`config.mk`:
```
export PLATFORM = asap7
export DESIGN_NAME = axil_led_gpio_responder
export DESIGN_NICKNAME = d
export VERILOG_FILES = /design/src/rtl/axil_led_pkg.sv /design/src/rtl/axil_led_blinker.sv /design/src/rtl/axil_led_gpio_responder.sv
export SDC_FILE = /design/constraint.sdc
export NUM_CORES = 1
export LEC_CHECK = 0
export BUFFER_PORTS_ARGS = -buffer_cell BUFx4_ASAP7_75t_R
export CAP_MARGIN = 20
export CORE_MARGIN = 2
export CORE_UTILIZATION = 35
export CORNER = BC
export DETAILED_ROUTE_END_ITERATION = 10
export GPL_TIMING_DRIVEN = 0
export SYNTH_ARGS = -nofsm -noshare
export SYNTH_HDL_FRONTEND = slang
export SYNTH_SLANG_ARGS = --single-unit
```
`constraint.sdc`:
```
# times in ps, capacitances in fF
create_clock -name ACLK -period 350 [get_ports ACLK]
set_input_delay 17.5 -clock ACLK [delete_from_list [all_inputs] [get_ports ACLK]]
set_output_delay 17.5 -clock ACLK [all_outputs]
set_load 5 [all_outputs]
```
`src/rtl/axil_led_pkg.sv`:
```
// Shared constants, register offsets and FSM state types for the AXI4-Lite LED GPIO responder.
package axil_led_pkg;

  localparam logic [1:0] RESP_OKAY   = 2'b00;
  localparam logic [1:0] RESP_SLVERR = 2'b10;

  localparam int unsigned OFF_LED_DATA     = 'h000;
  localparam int unsigned OFF_BLINK_MASK   = 'h004;
  localparam int unsigned OFF_BLINK_PERIOD = 'h008;
  localparam int unsigned OFF_ID           = 'h00C;
  localparam int unsigned OFF_SCRATCH      = 'h100;

  typedef enum logic {W_IDLE, W_RESP} w_state_e;
  typedef enum logic {R_IDLE, R_DATA} r_state_e;

  typedef enum logic [2:0] {
    SEL_NONE,
    SEL_LED,
    SEL_MASK,
    SEL_PERIOD,
    SEL_ID,
    SEL_SCRATCH
  } reg_sel_e;

  function automatic logic [31:0] strb_mask(input logic [3:0] strb);
    return {{8{strb[3]}}, {8{strb[2]}}, {8{strb[1]}}, {8{strb[0]}}};
  endfunction

endpackage

```
`src/rtl/axil_led_blinker.sv`:
```
// Blink phase generator: counts cycles up to period-1, then wraps and toggles the phase.
module axil_led_blinker (
  input  logic        clk,
  input  logic        rst_n,
  input  logic [31:0] period,
  input  logic        clear,
  output logic        phase
);

  logic [31:0] cnt_q, cnt_d;
  logic        phase_q, phase_d;

  always_comb begin
    cnt_d   = cnt_q + 32'd1;
    phase_d = phase_q;
    if (clear || (period == '0)) begin
      cnt_d   = '0;
      phase_d = 1'b0;
    end else if (cnt_q == period - 32'd1) begin
      cnt_d   = '0;
      phase_d = ~phase_q;
    end
  end

  always_ff @(posedge clk or negedge rst_n) begin
    if (!rst_n) begin
      cnt_q   <= '0;
      phase_q <= 1'b0;
    end else begin
      cnt_q   <= cnt_d;
      phase_q <= phase_d;
    end
  end

  assign phase = phase_q;

endmodule

```
`src/rtl/axil_led_gpio_responder.sv`:
```
// AXI4-Lite responder for the LED GPIO registers and a scratch register file.
// Define LED_BLINK_EN to add BLINK_MASK/BLINK_PERIOD and the blink generator.
module axil_led_gpio_responder
  import axil_led_pkg::*;
#(
  parameter int unsigned ADDR_W        = 16,
  parameter int unsigned LED_W         = 4,
  parameter int unsigned SCRATCH_WORDS = 16,
  parameter logic [31:0] ID_VALUE      = 32'h4C454434
) (
  input  logic              ACLK,
  input  logic              ARESETn,
  input  logic [ADDR_W-1:0] s_axi_awaddr,
  input  logic              s_axi_awvalid,
  output logic              s_axi_awready,
  input  logic [31:0]       s_axi_wdata,
  input  logic [3:0]        s_axi_wstrb,
  input  logic              s_axi_wvalid,
  output logic              s_axi_wready,
  output logic [1:0]        s_axi_bresp,
  output logic              s_axi_bvalid,
  input  logic              s_axi_bready,
  input  logic [ADDR_W-1:0] s_axi_araddr,
  input  logic              s_axi_arvalid,
  output logic              s_axi_arready,
  output logic [31:0]       s_axi_rdata,
  output logic [1:0]        s_axi_rresp,
  output logic              s_axi_rvalid,
  input  logic              s_axi_rready,
  output logic [LED_W-1:0]  led_o
);

  localparam int unsigned WordW = ADDR_W - 2;
  localparam int unsigned IdxW  = $clog2(SCRATCH_WORDS);
  typedef logic [WordW-1:0] word_t;

  function automatic reg_sel_e decode(input word_t w);
    if (w == word_t'(OFF_LED_DATA / 4)) return SEL_LED;
`ifdef LED_BLINK_EN
    if (w == word_t'(OFF_BLINK_MASK / 4)) return SEL_MASK;
    if (w == word_t'(OFF_BLINK_PERIOD / 4)) return SEL_PERIOD;
`endif
    if (w == word_t'(OFF_ID / 4)) return SEL_ID;
    if ((w >= word_t'(OFF_SCRATCH / 4)) && (w < word_t'(OFF_SCRATCH / 4 + SCRATCH_WORDS))) begin
      return SEL_SCRATCH;
    end
    return SEL_NONE;
  endfunction

  // Byte-lane bits of the addresses are ignored by the decoder.
  logic unused_addr_lsbs;
  assign unused_addr_lsbs = ^{s_axi_awaddr[1:0], s_axi_araddr[1:0]};

  logic [LED_W-1:0] led_q;
  logic [31:0]      scratch_q [SCRATCH_WORDS];
`ifdef LED_BLINK_EN
  logic [LED_W-1:0] mask_q;
  logic [31:0]      period_q;
  logic             blink_clear;
  logic             phase;
`endif

  // Write channel
  w_state_e    w_state_q, w_state_d;
  logic        aw_held_q, w_held_q;
  word_t       aw_word_q;
  logic [31:0] w_data_q;
  logic [3:0]  w_strb_q;
  logic [1:0]  bresp_q;

  logic           aw_hs, w_hs, commit, wr_en;
  word_t          wr_word;
  logic [31:0]    wr_data, wr_mask;
  logic [3:0]     wr_strb;
  reg_sel_e       wr_sel;
  logic [IdxW-1:0] wr_idx;
  logic [1:0]     wr_resp;

  assign s_axi_awready = (w_state_q == W_IDLE) && !aw_held_q;
  assign s_axi_wready  = (w_state_q == W_IDLE) && !w_held_q;
  assign s_axi_bvalid  = (w_state_q == W_RESP);
  assign s_axi_bresp   = bresp_q;

  assign aw_hs   = s_axi_awvalid && s_axi_awready;
  assign w_hs    = s_axi_wvalid && s_axi_wready;
  assign wr_word = aw_hs ? s_axi_awaddr[ADDR_W-1:2] : aw_word_q;
  assign wr_data = w_hs ? s_axi_wdata : w_data_q;
  assign wr_strb = w_hs ? s_axi_wstrb : w_strb_q;
  assign wr_mask = strb_mask(wr_strb);
  assign wr_sel  = decode(wr_word);
  assign wr_idx  = wr_word[IdxW-1:0];
  assign commit  = (w_state_q == W_IDLE) && (aw_held_q || aw_hs) && (w_held_q || w_hs);
  assign wr_resp = ((wr_sel == SEL_NONE) || (wr_sel == SEL_ID)) ? RESP_SLVERR : RESP_OKAY;
  assign wr_en   = commit && (wr_resp == RESP_OKAY) && (wr_strb != 4'h0);

  always_comb begin
    w_state_d = w_state_q;
    unique case (w_state_q)
      W_IDLE: if (commit) w_state_d = W_RESP;
      W_RESP: if (s_axi_bready) w_state_d = W_IDLE;
    endcase
  end

  always_ff @(posedge ACLK or negedge ARESETn) begin
    if (!ARESETn) begin
      w_state_q <= W_IDLE;
      aw_held_q <= 1'b0;
      w_held_q  <= 1'b0;
      aw_word_q <= '0;
      w_data_q  <= '0;
      w_strb_q  <= '0;
      bresp_q   <= RESP_OKAY;
    end else begin
      w_state_q <= w_state_d;
      if (aw_hs) begin
        aw_held_q <= 1'b1;
        aw_word_q <= s_axi_awaddr[ADDR_W-1:2];
      end
      if (w_hs) begin
        w_held_q <= 1'b1;
        w_data_q <= s_axi_wdata;
        w_strb_q <= s_axi_wstrb;
      end
      if (commit) begin
        aw_held_q <= 1'b0;
        w_held_q  <= 1'b0;
        bresp_q   <= wr_resp;
      end
    end
  end

  // Register file
  always_ff @(posedge ACLK or negedge ARESETn) begin
    if (!ARESETn) begin
      led_q <= '0;
      for (int unsigned i = 0; i < SCRATCH_WORDS; i++) scratch_q[i] <= '0;
`ifdef LED_BLINK_EN
      mask_q   <= '0;
      period_q <= '0;
`endif
    end else if (wr_en) begin
      case (wr_sel)
        SEL_LED: led_q <= (led_q & ~wr_mask[LED_W-1:0]) | (wr_data[LED_W-1:0] & wr_mask[LED_W-1:0]);
        SEL_SCRATCH: scratch_q[wr_idx] <= (scratch_q[wr_idx] & ~wr_mask) | (wr_data & wr_mask);
`ifdef LED_BLINK_EN
        SEL_MASK: mask_q <= (mask_q & ~wr_mask[LED_W-1:0]) | (wr_data[LED_W-1:0] & wr_mask[LED_W-1:0]);
        SEL_PERIOD: period_q <= (period_q & ~wr_mask) | (wr_data & wr_mask);
`endif
        default: ;
      endcase
    end
  end

  // Read channel
  r_state_e        r_state_q, r_state_d;
  logic [31:0]     rdata_q, rd_word;
  logic [1:0]      rresp_q, rd_resp;
  logic            ar_hs;
  reg_sel_e        rd_sel;
  logic [IdxW-1:0] rd_idx;

  assign s_axi_arready = (r_state_q == R_IDLE);
  assign s_axi_rvalid  = (r_state_q == R_DATA);
  assign s_axi_rdata   = rdata_q;
  assign s_axi_rresp   = rresp_q;

  assign ar_hs  = s_axi_arvalid && s_axi_arready;
  assign rd_sel = decode(s_axi_araddr[ADDR_W-1:2]);
  assign rd_idx = s_axi_araddr[IdxW+1:2];

  // Sampled from current register state, so a same-cycle write commit is not visible.
  always_comb begin
    rd_word = '0;
    rd_resp = RESP_OKAY;
    case (rd_sel)
      SEL_LED:     rd_word = 32'(led_q);
`ifdef LED_BLINK_EN
      SEL_MASK:    rd_word = 32'(mask_q);
      SEL_PERIOD:  rd_word = period_q;
`endif
      SEL_ID:      rd_word = ID_VALUE;
      SEL_SCRATCH: rd_word = scratch_q[rd_idx];
      default:     rd_resp = RESP_SLVERR;
    endcase
  end

  always_comb begin
    r_state_d = r_state_q;
    unique case (r_state_q)
      R_IDLE: if (ar_hs) r_state_d = R_DATA;
      R_DATA: if (s_axi_rready) r_state_d = R_IDLE;
    endcase
  end

  always_ff @(posedge ACLK or negedge ARESETn) begin
    if (!ARESETn) begin
      r_state_q <= R_IDLE;
      rdata_q   <= '0;
      rresp_q   <= RESP_OKAY;
    end else begin
      r_state_q <= r_state_d;
      if (ar_hs) begin
        rdata_q <= rd_word;
        rresp_q <= rd_resp;
      end
    end
  end

  // LED drive
`ifdef LED_BLINK_EN
  assign blink_clear = wr_en && (wr_sel == SEL_PERIOD);

  axil_led_blinker u_blinker (
    .clk   (ACLK),
    .rst_n (ARESETn),
    .period(period_q),
    .clear (blink_clear),
    .phase (phase)
  );

  assign led_o = led_q ^ (mask_q & {LED_W{phase}});
`else
  assign led_o = led_q;
`endif

endmodule
```
==> metrics.md, run 1 <==
| Metric | Value |
|---|---|
| Final worst slack | `-13.3 ps` |
| Yosys cell types | `42` |
| Static leakage | `407 nW` |
| Final setup viols | `96` |
| Wl on M2 | `8.00 mm` |
| DIE AREA | `0.00204 mm^2` |
| Hold WC Path Type | `primary input to asynchronous set/reset pin` |
| Max_cap viols | `0` |
| Worst-path fanout max | `108` |
| Post-Syn Instances | `4,688` |
| Busiest layer in global routing | `M2` |
| R2R Setup Slk | `-10 ps` |
| Max VDD drop | `0.00996 V` |
| Ys async rst share | `100%` |
| Internal Power | `6.05 mW` |
| Clock group share of total power | `18.0%` |
| H-tree depth | `2` |
| Sequential area share after synthesis | `38.6%` |
| Initial DRT Pass Iterations | `5` |
| Pins Over Slew Limit | `80` |
| Period utilization | `104%` |
| DRT iter0 DRCs | `1,929` |
| Most used cell, CP | `BUFx2` |
| CTS max path bufs | `3` |
| Post-DP HPWL | `20.6 mm` |
| CTS Sinks | `604` |
| Initial Util | `35.4%` |
| Routed len/inst | `4.51 um` |
| Vias per inst | `9.20` |
| FF+latch count, synth | `604` |
| Num rows | `151` |
| CP cell instances | `BUFx2 > BUFx2 > BUFx2 > BUFx12 > BUFx2 > BUFx24 > BUFx24 > BUFx16f > BUFx16f` |
| Slowest CP cell | `BUFx2` |
| I/O Buffers | `111` |
| Failing checks | `max-slew violations, negative setup slack` |
| GR Util M2 | `30.7%` |
| Register-to-Register Path Depth | `10` |
| Status | `complete, but fails checks` |
| Worst-Skew Late Latency | `83 ps` |
| CP Launch Type | `primary input` |
| Reg power frac | `21.7%` |
| CTS tree | `built` |
| Most frequent cells in the layout | `835 x AO21x1, 616 x OA211x2, 606 x NOR2x1, 604 x DFFASRHQNx1, 604 x TIEHIx1` |
| CP Class | `primary input to asynchronous set/reset pin` |
| CTS Root Buffer Type | `BUFx8` |
| Fin cells | `6,126` |
| Most used DFF post-synth | `DFFASRHQNx1` |
| Die Width | `45.1 um` |
| Comb power frac | `60.4%` |
| Vias | `56,358` |
| Ratio of cells with drive above 1 in the final layout | `30.6%` |
| Crit path DAT | `460 ps` |
| Placed cells | `5,786` |
| Final nets | `5,800` |
| Highest clock rate | `2750 MHz` |
| CTS Buf Count | `34` |
| WL final | `27.6 mm` |
| WL M3 | `11.7 mm` |
| WP data required | `447 ps` |
| Psw | `5.35 mW` |
| Slowest cell delay on critical path | `74 ps` |
| Die Span Y | `45.1 um` |
| Core area | `0.00168 mm^2` |
| Rel. slew slack | `-16.7%` |
| Power per Cell Area | `16,600 mW/mm^2` |
| Total GRT Usage | `15.3%` |
| Layout area overhead | `15.6%` |
| Unrepaired setup endpoints after global routing | `yes` |
| Worst-path clk slew | `16 ps` |
| Num ports | `120` |
| Fin. Hold Viols | `0` |
| First-pass GRT wire length | `35.5 mm` |
| GRT M3 Usage | `27.0%` |
| Synth warn | `1` |
| RR Endpoint | `scratch_q[333]` |
| Fin util | `40.9%` |
| Total negative slack | `-579 ps` |
| Vias in the first global route | `44,358` |
| # DRC | `0` |
| GR M4 Demand/Resource | `9.49%` |
| Commonest non-fill, non-tap cell in the layout | `AO21x1` |
| Tightest Pin Transition | `373 ps` |
| Worst clock skew | `11.0 ps` |
| Gr ovfl total | `0` |
| DR WL M4 | `5.31 mm` |
| N_diodes | `0` |
| Sw frac | `46.9%` |
| Synthesized area per cell | `0.126 um^2` |
| Largest net degree at the start of global routing | `121` |
| Final worst path period need | `363 ps` |
| CP Capture Type | `asynchronous set/reset pin` |
| RePlAce Congestion | `0.751` |
| Antenna-violating nets left | `0` |
| Syn Std Cell Area | `593 um^2` |
| Reg2reg start | `aw_word_q[1]` |
==> what timing repair did <==
| item | CTS | global route |
|---|---|---|
| setup endpoints to repair | 357 | 358 |
| cloned | 1 | 2 |
| resized for setup | 73 | 90 |
| endpoints found under the hold margin | 264 | 0 |
| setup buffers | 27 | 37 |
| pin swaps | 31 | 48 |
| hold buffers | 214 | 0 |
==> area by class of cell <==
cell class | count | area [um^2]
buffer | 450 | 38.5
tap | 378 | 11.0
multi-input combinational | 3196 | 310
inverter | 433 | 19.0
tie | 606 | 26.5
sequential | 604 | 229
fill | 8439 | 990
timing repair buffer | 400 | 36.5
clock inverter | 11 | 1.87
clock buffer | 48 | 12.8
==> worst max-delay path, delay by kind of cell <==
family                 cells  cell delay (ps)
buffers and inverters      9              271
==> stage by stage <==
step	worst slack [ps]	area [um^2]	hold WS, ps	total power [mW]
floorplan	63.2	619	0.597	6.45
global placement	-193	641	29.0	8.44
detailed placement	-49.1	644	25.4	8.36
CTS	-1.11	679	0.338	10.8
global route	-5.97	685	0.839	11.4
finish	-13.3	685	3.30	11.4
==> worst max-delay path by stage <==
stage	depth (start not counted)	to	slack, ps	start
detailed placement	11	scratch_q[333]	-49	s_axi_bvalid
floorplan	12	scratch_q[84]	63	s_axi_bvalid
global placement	1	scratch_q[345]	-193	ARESETn
CTS	13	scratch_q[301]	-1	s_axi_bvalid
global route	13	scratch_q[79]	-6	s_axi_bvalid
finish	9	scratch_q[380]	-13	ARESETn
==> synth_stat cells (2+ instances only) <==
master	count	area (um^2)
AO21x1	837	73.2
OA211x2	616	71.9
NOR2x1	607	53.1
DFFASRHQNx1	604	229
NAND2x1	520	45.5
INVx1	431	18.9
BUFx2	342	24.9
OA21x2	124	12.7
OR3x1	107	9.36
AND3x1	96	8.40
BUFx3	91	7.96
OR4x1	79	8.06
OAI21x1	35	4.08
AND2x2	33	2.89
AOI211x1	33	5.77
OA22x2	32	4.67
OR5x1	21	2.45
BUFx4f	13	1.52
OR2x2	12	1.05
AOI21x1	8	0.933
AO22x1	6	0.787
BUFx6f	6	0.875
AO221x1	5	0.729
AND4x1	3	0.306
AO21x2	3	0.306
NAND2x2	3	0.437
OAI22x1	3	0.437
AND5x1	2	0.233
INVx2	2	0.117
NAND3x2	2	0.583
==> metal layers <==
metal  vias up  part of all wire, %
M7           -                 0.86
M6          40                 0.51
M3        6714                   42
M5         121                  8.3
M2       30745                   29
M4        1227                   19
M1       17511                    -
==> flip-flops by register name, summed over array words and instances (netlist names), 4 cells and up <==
| name | cells |
|---|---|
| led_o | 4 |
| s_axi_rdata | 32 |
| w_data_q | 32 |
| scratch_q | 512 |
| aw_word_q | 14 |
| w_strb_q | 4 |
==> power by group through the flow <==
stage	clock network [mW]	registers [mW]	logic, mW
after floorplan	0	2.51	3.94
after global placement	0	2.61	5.84
after detailed placement	0	2.52	5.84
after CTS	2.05	2.47	6.30
after global routing	2.12	2.47	6.82
final	2.05	2.47	6.89
==> logic make-up (layout without fill, tap and decap cells) <==
group / after synthesis / after routing / synth area share, %
AOI/OAI and AO/OA: 1704 / 1704 / 29.7
and+or+nand+nor: 1491 / 1491 / 22.5
buffers and inverters: 886 / 1342 / 9.17
DFF: 604 / 604 / 38.6
other: 2 / 606 / 0.0148
xor gates and xnor gates: 1 / 1 / 0.0271
No activity file was read; power rests on OpenSTA's default activity.
==> run 2: changes to the inputs <==
CELL_PAD_IN_SITES_DETAIL_PLACEMENT = 1   (was not set)
CELL_PAD_IN_SITES_GLOBAL_PLACEMENT = 1   (was not set)
HOLD_SLACK_MARGIN = 8.0   (was not set)
PLACE_DENSITY_LB_ADDON = 0.1   (was not set)
==> run 2 against run 1 <==
The flow still finishes with violations (max-slew violations, negative setup slack). Register-to-register slack worse by 18 ps. Global-route usage rose by 2.2 points. Combinational power increased by 9.9%. Final area increased by 3.1%. Worst setup slack got worse by 15 ps. Critical path type is now flip-flop to flip-flop. Highest routed layer unchanged.
==> metrics.md, run 2 (synthesized netlist as in run 1, its figures left out) <==
| Metric | Value |
|---|---|
| Placed cells | `5,786` |
| I/O Buffers | `111` |
| Period utilization | `108%` |
| Vias | `57,753` |
| Top reg by flops | `scratch_q` |
| Fin. Hold Viols | `0` |
| RR Endpoint | `scratch_q[173]` |
| Most frequent cells in the layout | `835 x AO21x1, 616 x OA211x2, 605 x NOR2x1, 604 x DFFASRHQNx1, 604 x TIEHIx1` |
| Hold WC Path Type | `primary input to flip-flop` |
| Reg2reg start | `s_axi_bvalid` |
| Max VDD drop | `0.00694 V` |
| CTS tree | `built` |
| Total negative slack | `-5402 ps` |
| DP Worst Slack | `-64.9 ps` |
| WP data required | `421 ps` |
| DIE AREA | `0.00204 mm^2` |
| CP Capture Type | `flip-flop` |
| Final nets | `5,911` |
| CP bufs+invs | `5` |
| Failing checks | `max-slew violations, negative setup slack` |
| Static leakage | `437 nW` |
| WP depth | `12` |
| Crit path launch | `s_axi_bvalid` |
| Gr ovfl total | `0` |
| Unrepaired setup endpoints after global routing | `yes` |
| Final Hold Slack | `19.5 ps` |
| Highest clock rate | `2650 MHz` |
| Register-to-Register Path Depth | `12` |
| H-tree depth | `2` |
| Core area | `0.00168 mm^2` |
| # DRC | `0` |
| CTS Sinks | `604` |
| Final worst slack | `-27.9 ps` |
| Worst clock skew | `9.38 ps` |
| Routed len/inst | `5.10 um` |
| Pins Over Slew Limit | `138` |
| CTS Buf Count | `37` |
| Total GRT Usage | `17.5%` |
| Rel. slew slack | `-18.5%` |
| Num rows | `151` |
| Final setup viols | `491` |
| N_diodes | `0` |
| Slowest CP cell | `DFFASRHQNx1` |
| Die Span Y | `45.1 um` |
| Worst-path fanout max | `10` |
| Layout area overhead | `19.2%` |
| RePlAce Congestion | `0.693` |
| Vias in the first global route | `45,713` |
| Die Width | `45.1 um` |
| Antenna-violating nets left | `0` |
| Final Power | `12.1 mW` |
| Tightest Pin Transition | `379 ps` |
| Fillers | `10,876` |
| CTS max path bufs | `3` |
| Initial Util | `35.4%` |
| CP Launch Type | `flip-flop` |
| First-pass GRT wire length | `39.9 mm` |
| CP top delay family | `compound AO/OA/AOI/OAI gates` |
| Num ports | `120` |
| CP Class | `flip-flop to flip-flop` |
| Worst-Skew Late Latency | `80 ps` |
| CP endpoint | `scratch_q[173]` |
| CP cell instances | `BUFx6f > NAND3x2 > BUFx6f > BUFx4 > BUFx2 > OA211x2 > AO21x1 > AO21x1 > OR4x1 > OA22x2 > BUFx6f > AO21x1` |
| Max reg flops | `512` |
| Ratio of cells with drive above 1 in the final layout | `32.1%` |
| Crit path DAT | `449 ps` |
| Largest net degree at the start of global routing | `125` |
| Initial DRT Pass Iterations | `6` |
| Power per Cell Area | `17,200 mW/mm^2` |
| R2R Setup Slk | `-28 ps` |
| Status | `complete, but fails checks` |
| Worst-path clk slew | `14 ps` |
| WL final | `31.8 mm` |
| Commonest non-fill, non-tap cell in the layout | `AO21x1` |
| Fin cells | `6,236` |
| Final worst path period need | `378 ps` |
| Post-DP HPWL | `23.2 mm` |
| Max_cap viols | `0` |
| Vias per inst | `9.26` |
| Slowest cell delay on critical path | `44 ps` |
| CTS Root Buffer Type | `BUFx8` |
| DRT iter0 DRCs | `1,814` |
-- run 2: cell types whose count changed in the layout (fill, tap and decap cells not counted), moves of 3 or more --
cell     before  now
INVx5         0    8
AND3x4        2   13
BUFx24        5    2
BUFx4f       31   37
AND3x1       86   81
AND3x2        9    3
AO22x2        0    3
BUFx2       499  519
BUFx4       111  114
AO22x1        6    3
BUFx6f       36  129
BUFx12f       4   36
BUFx16f      35   38
BUFx3       164  114
-- run 2: layout make-up --
class / count / area, um^2 / share of cell area [%]
Multi-Input combinational cell: 3196 / 311 / 44.0
Clock buffer: 45 / 12.6 / 1.78
Buffer: 451 / 47.9 / 6.78
Sequential cell: 604 / 229 / 32.4
Timing Repair Buffer: 507 / 47.4 / 6.71
Inverter: 433 / 19.0 / 2.69
Clock inverter: 16 / 1.94 / 0.275
Tie cell: 606 / 26.5 / 3.75
Tap cell: 378 / 11.0 / 1.56
-- run 2: report_power, final --
group	switching [mW]	leakage (nW)	internal, mW
combinational	4.68	346	2.88
sequential	0.0676	77.4	2.40
clock	1.06	13.7	1.04
total	5.81	437	6.33
-- run 2: metal layers --
metal / share of wire [%] / global-route usage [%] / vias up / routed length (um)
M1: - / - / 17732 / -
M2: 33 / 37.0 / 33652 / 10500
M3: 45 / 33.1 / 5619 / 14200
M4: 17 / 10.3 / 669 / 5280
M5: 4.8 / 5.38 / 65 / 1520
M6: 0.55 / 0.799 / 16 / 176
M7: 0.22 / 0.308 / - / 69
-- run 2: how the worst min path moves through the flow --
stage                               start      endpoint  slack, ps  cells past startpoint
after floorplan                   ARESETn     aw_held_q        0.6                      0
after global placement       s_axi_bready  s_axi_bvalid         29                      2
after detailed placement          ARESETn  aw_word_q[8]         23                      1
after CTS                 s_axi_awaddr[9]  aw_word_q[7]          8                      7
after global routing      s_axi_awaddr[9]  aw_word_q[7]         15                      7
final                     s_axi_awaddr[6]  aw_word_q[4]         19                      7
-- run 2: metrics by stage --
step                instance area [um^2]  util, %
floorplan                            619        -
global placement                     641     38.3
detailed placement                   643     38.4
CTS                                  690     41.2
global route                         706     42.2
finish                               706     42.2
-- run 2: timing repair --
item / 4_1_cts / 5_1_grt
pin swaps: 107 / 69
cloned: 5 / 40
hold buffers: 262 / 0
setup buffers: 58 / 25
endpoints found under the hold margin: 327 / 0
endpoints found under the setup margin: 485 / 511
-- run 2: worst register-to-register path, stage delays in order, from the launching register on --
cell and delay [ps]:
DFFASRHQNx1 44, BUFx6f 18, NAND3x2 18, BUFx6f 22, BUFx4 28, BUFx2 33, OA211x2 44, AO21x1 16
AO21x1 15, OR4x1 38, OA22x2 41, BUFx6f 30, AO21x1 24
==> run 3: changes to the inputs <==
SKIP_CTS_REPAIR_TIMING = 1   (was not set)
==> run 3 against run 2 <==
Sequential share of layout area up 0.86 points. Sequential cell count unchanged. Global-route usage down 0.55 points. Sequential power about the same. Critical endpoint is now scratch_q[237]. Largest power group unchanged. Clock-buffer cell count unchanged. The flow still finishes with violations (max-slew violations, negative setup slack). Hold slack worse by 7.0 ps. First-iteration DRC count down 5.1%.
==> metrics.md, run 3 (synthesized netlist as in run 1, its figures left out) <==
| Metric | Value |
|---|---|
| Failing checks | `max-slew violations, negative setup slack` |
| Antenna-violating nets left | `0` |
| Vias in the first global route | `43,718` |
| Worst-path clk slew | `16 ps` |
| CP Capture Type | `flip-flop` |
| Die Span Y | `45.1 um` |
| Period utilization | `109%` |
| Worst-Skew Late Latency | `81 ps` |
| Static leakage | `412 nW` |
| Initial Util | `35.4%` |
| Gr ovfl total | `0` |
| # DRC | `0` |
| H-tree depth | `2` |
| WP data required | `421 ps` |
| Max_cap viols | `0` |
| Total GRT Usage | `17.0%` |
| Wl on M2 | `10.5 mm` |
| Reg power frac | `21.0%` |
| Final nets | `5,817` |
| Num rows | `151` |
| Die Width | `45.1 um` |
| Pins Over Slew Limit | `60` |
| First-pass GRT wire length | `38.6 mm` |
| Final worst slack | `-31.4 ps` |
| Worst-path fanout max | `8` |
| Top reg by flops | `scratch_q` |
| Clock group share of total power | `17.8%` |
| DRT iter0 DRCs | `1,721` |
| Internal Power | `6.16 mW` |
| Fin area | `688 um^2` |
| Tightest Pin Transition | `350 ps` |
| Ratio of cells with drive above 1 in the final layout | `30.7%` |
| Placed inst area | `643 um^2` |
| RePlAce Congestion | `0.693` |
| CTS tree | `built` |
| Layout area overhead | `16.1%` |
| Post-DP HPWL | `23.2 mm` |
| Sw frac | `47.8%` |
| Worst clock skew | `10.0 ps` |
| Crit path DAT | `452 ps` |
| Hold WC Path Type | `primary input to asynchronous set/reset pin` |
| Rel. slew slack | `-9.36%` |
| Vias per inst | `9.22` |
| WL M3 | `13.7 mm` |
| CP Class | `flip-flop to flip-flop` |
| Most frequent cells in the layout | `835 x AO21x1, 616 x OA211x2, 607 x NOR2x1, 604 x DFFASRHQNx1, 604 x TIEHIx1` |
| Multi-input gate area | `310 um^2` |
| N_diodes | `0` |
| Final setup viols | `482` |
| Commonest non-fill, non-tap cell in the layout | `AO21x1` |
| I/O Buffers | `111` |
| Power per Cell Area | `17,200 mW/mm^2` |
| Crit path launch | `s_axi_bvalid` |
| CTS Buf Count | `37` |
| Max VDD drop | `0.00643 V` |
| CTS max path bufs | `3` |
| CTS Root Buffer Type | `BUFx8` |
| CTS Sinks | `604` |
| Reg2reg start | `s_axi_bvalid` |
| WL final | `31.1 mm` |
| Routed len/inst | `5.06 um` |
| Fin. Hold Viols | `0` |
| Largest net degree at the start of global routing | `125` |
| DIE AREA | `0.00204 mm^2` |
| DR WL M4 | `5.16 mm` |
| CP Launch Type | `flip-flop` |
| Core area | `0.00168 mm^2` |
| Status | `complete, but fails checks` |
| Initial DRT Pass Iterations | `5` |
| Num ports | `120` |
| Final worst path period need | `381 ps` |
| Area of all sequential standard cells | `229 um^2` |
| Psw | `5.64 mW` |
| Comb power frac | `61.2%` |
| Final Hold Slack | `12.5 ps` |
| Fillers | `10,851` |
| Max reg flops | `512` |
| Vias | `56,610` |
| Highest clock rate | `2620 MHz` |
| Unrepaired setup endpoints after global routing | `yes` |
-- run 3: worst max-delay path, cell delays in order, from the launching register on --
cell and delay [ps]:
DFFASRHQNx1 43, BUFx6f 18, NAND3x2 15, BUFx6f 21, BUFx12f 16, BUFx12f 21, OA211x2 33, AO21x1 17
OA211x2 28, OR4x1 38, OA22x2 35, BUFx6f 26, AO21x1 18
-- run 3: per-layer routing --
layer	track usage (%)	up-vias	part of all wire [%]
M7	0.159	-	0.19
M6	0.459	10	0.59
M5	5.30	53	4.9
M4	9.91	718	17
M3	31.8	5391	44
M2	36.4	32893	34
M1	-	17545	-
-- run 3: path summary, 6_finish.rpt --
kind                                   to  slack (ps)  depth (start not counted)
min reg2reg                s_axi_bresp[1]          41                          1
max reg2reg                scratch_q[237]         -31                         12
min                         scratch_q[69]          12                          7
max in group asynchronous  scratch_q[366]          -5                         10
min in group ACLK            w_data_q[10]          13                          6
max                        scratch_q[237]         -31                         12
-- run 3: through the flow --
stage / util [%] / power, mW / std cells / setup TNS, ps / worst slack [ps]
global placement: 38.3 / 8.71 / 5781 / -71690 / -200
CTS: 39.3 / 10.7 / 5847 / -12638 / -71.8
floorplan: - / 6.45 / 5292 / 0 / 63.2
detailed placement: 38.4 / 8.64 / 5786 / -10396 / -64.9
finish: 41.1 / 11.8 / 6142 / -5938 / -31.4
global route: 41.1 / 11.9 / 6142 / -6648 / -29.7
-- run 3: power by group through the flow --
stage               combinational (mW)  clock (mW)  sequential [mW]
floorplan                         3.94           0             2.51
global route                      7.22        2.18             2.47
detailed placement                6.12           0             2.52
global placement                  6.11           0             2.60
CTS                               6.13        2.10             2.47
finish                            7.23        2.10             2.47
-- run 3: layout make-up --
| type | instances | share of cell area, % |
|---|---|---|
| Clock buffer | 45 | 1.83 |
| Clock inverter | 16 | 0.282 |
| Tap cell | 378 | 1.60 |
| Sequential cell | 604 | 33.3 |
| Tie cell | 606 | 3.85 |
| Inverter | 433 | 2.76 |
| Buffer | 453 | 5.91 |
| Timing Repair Buffer | 411 | 5.46 |
| Multi-Input combinational cell | 3196 | 45.0 |
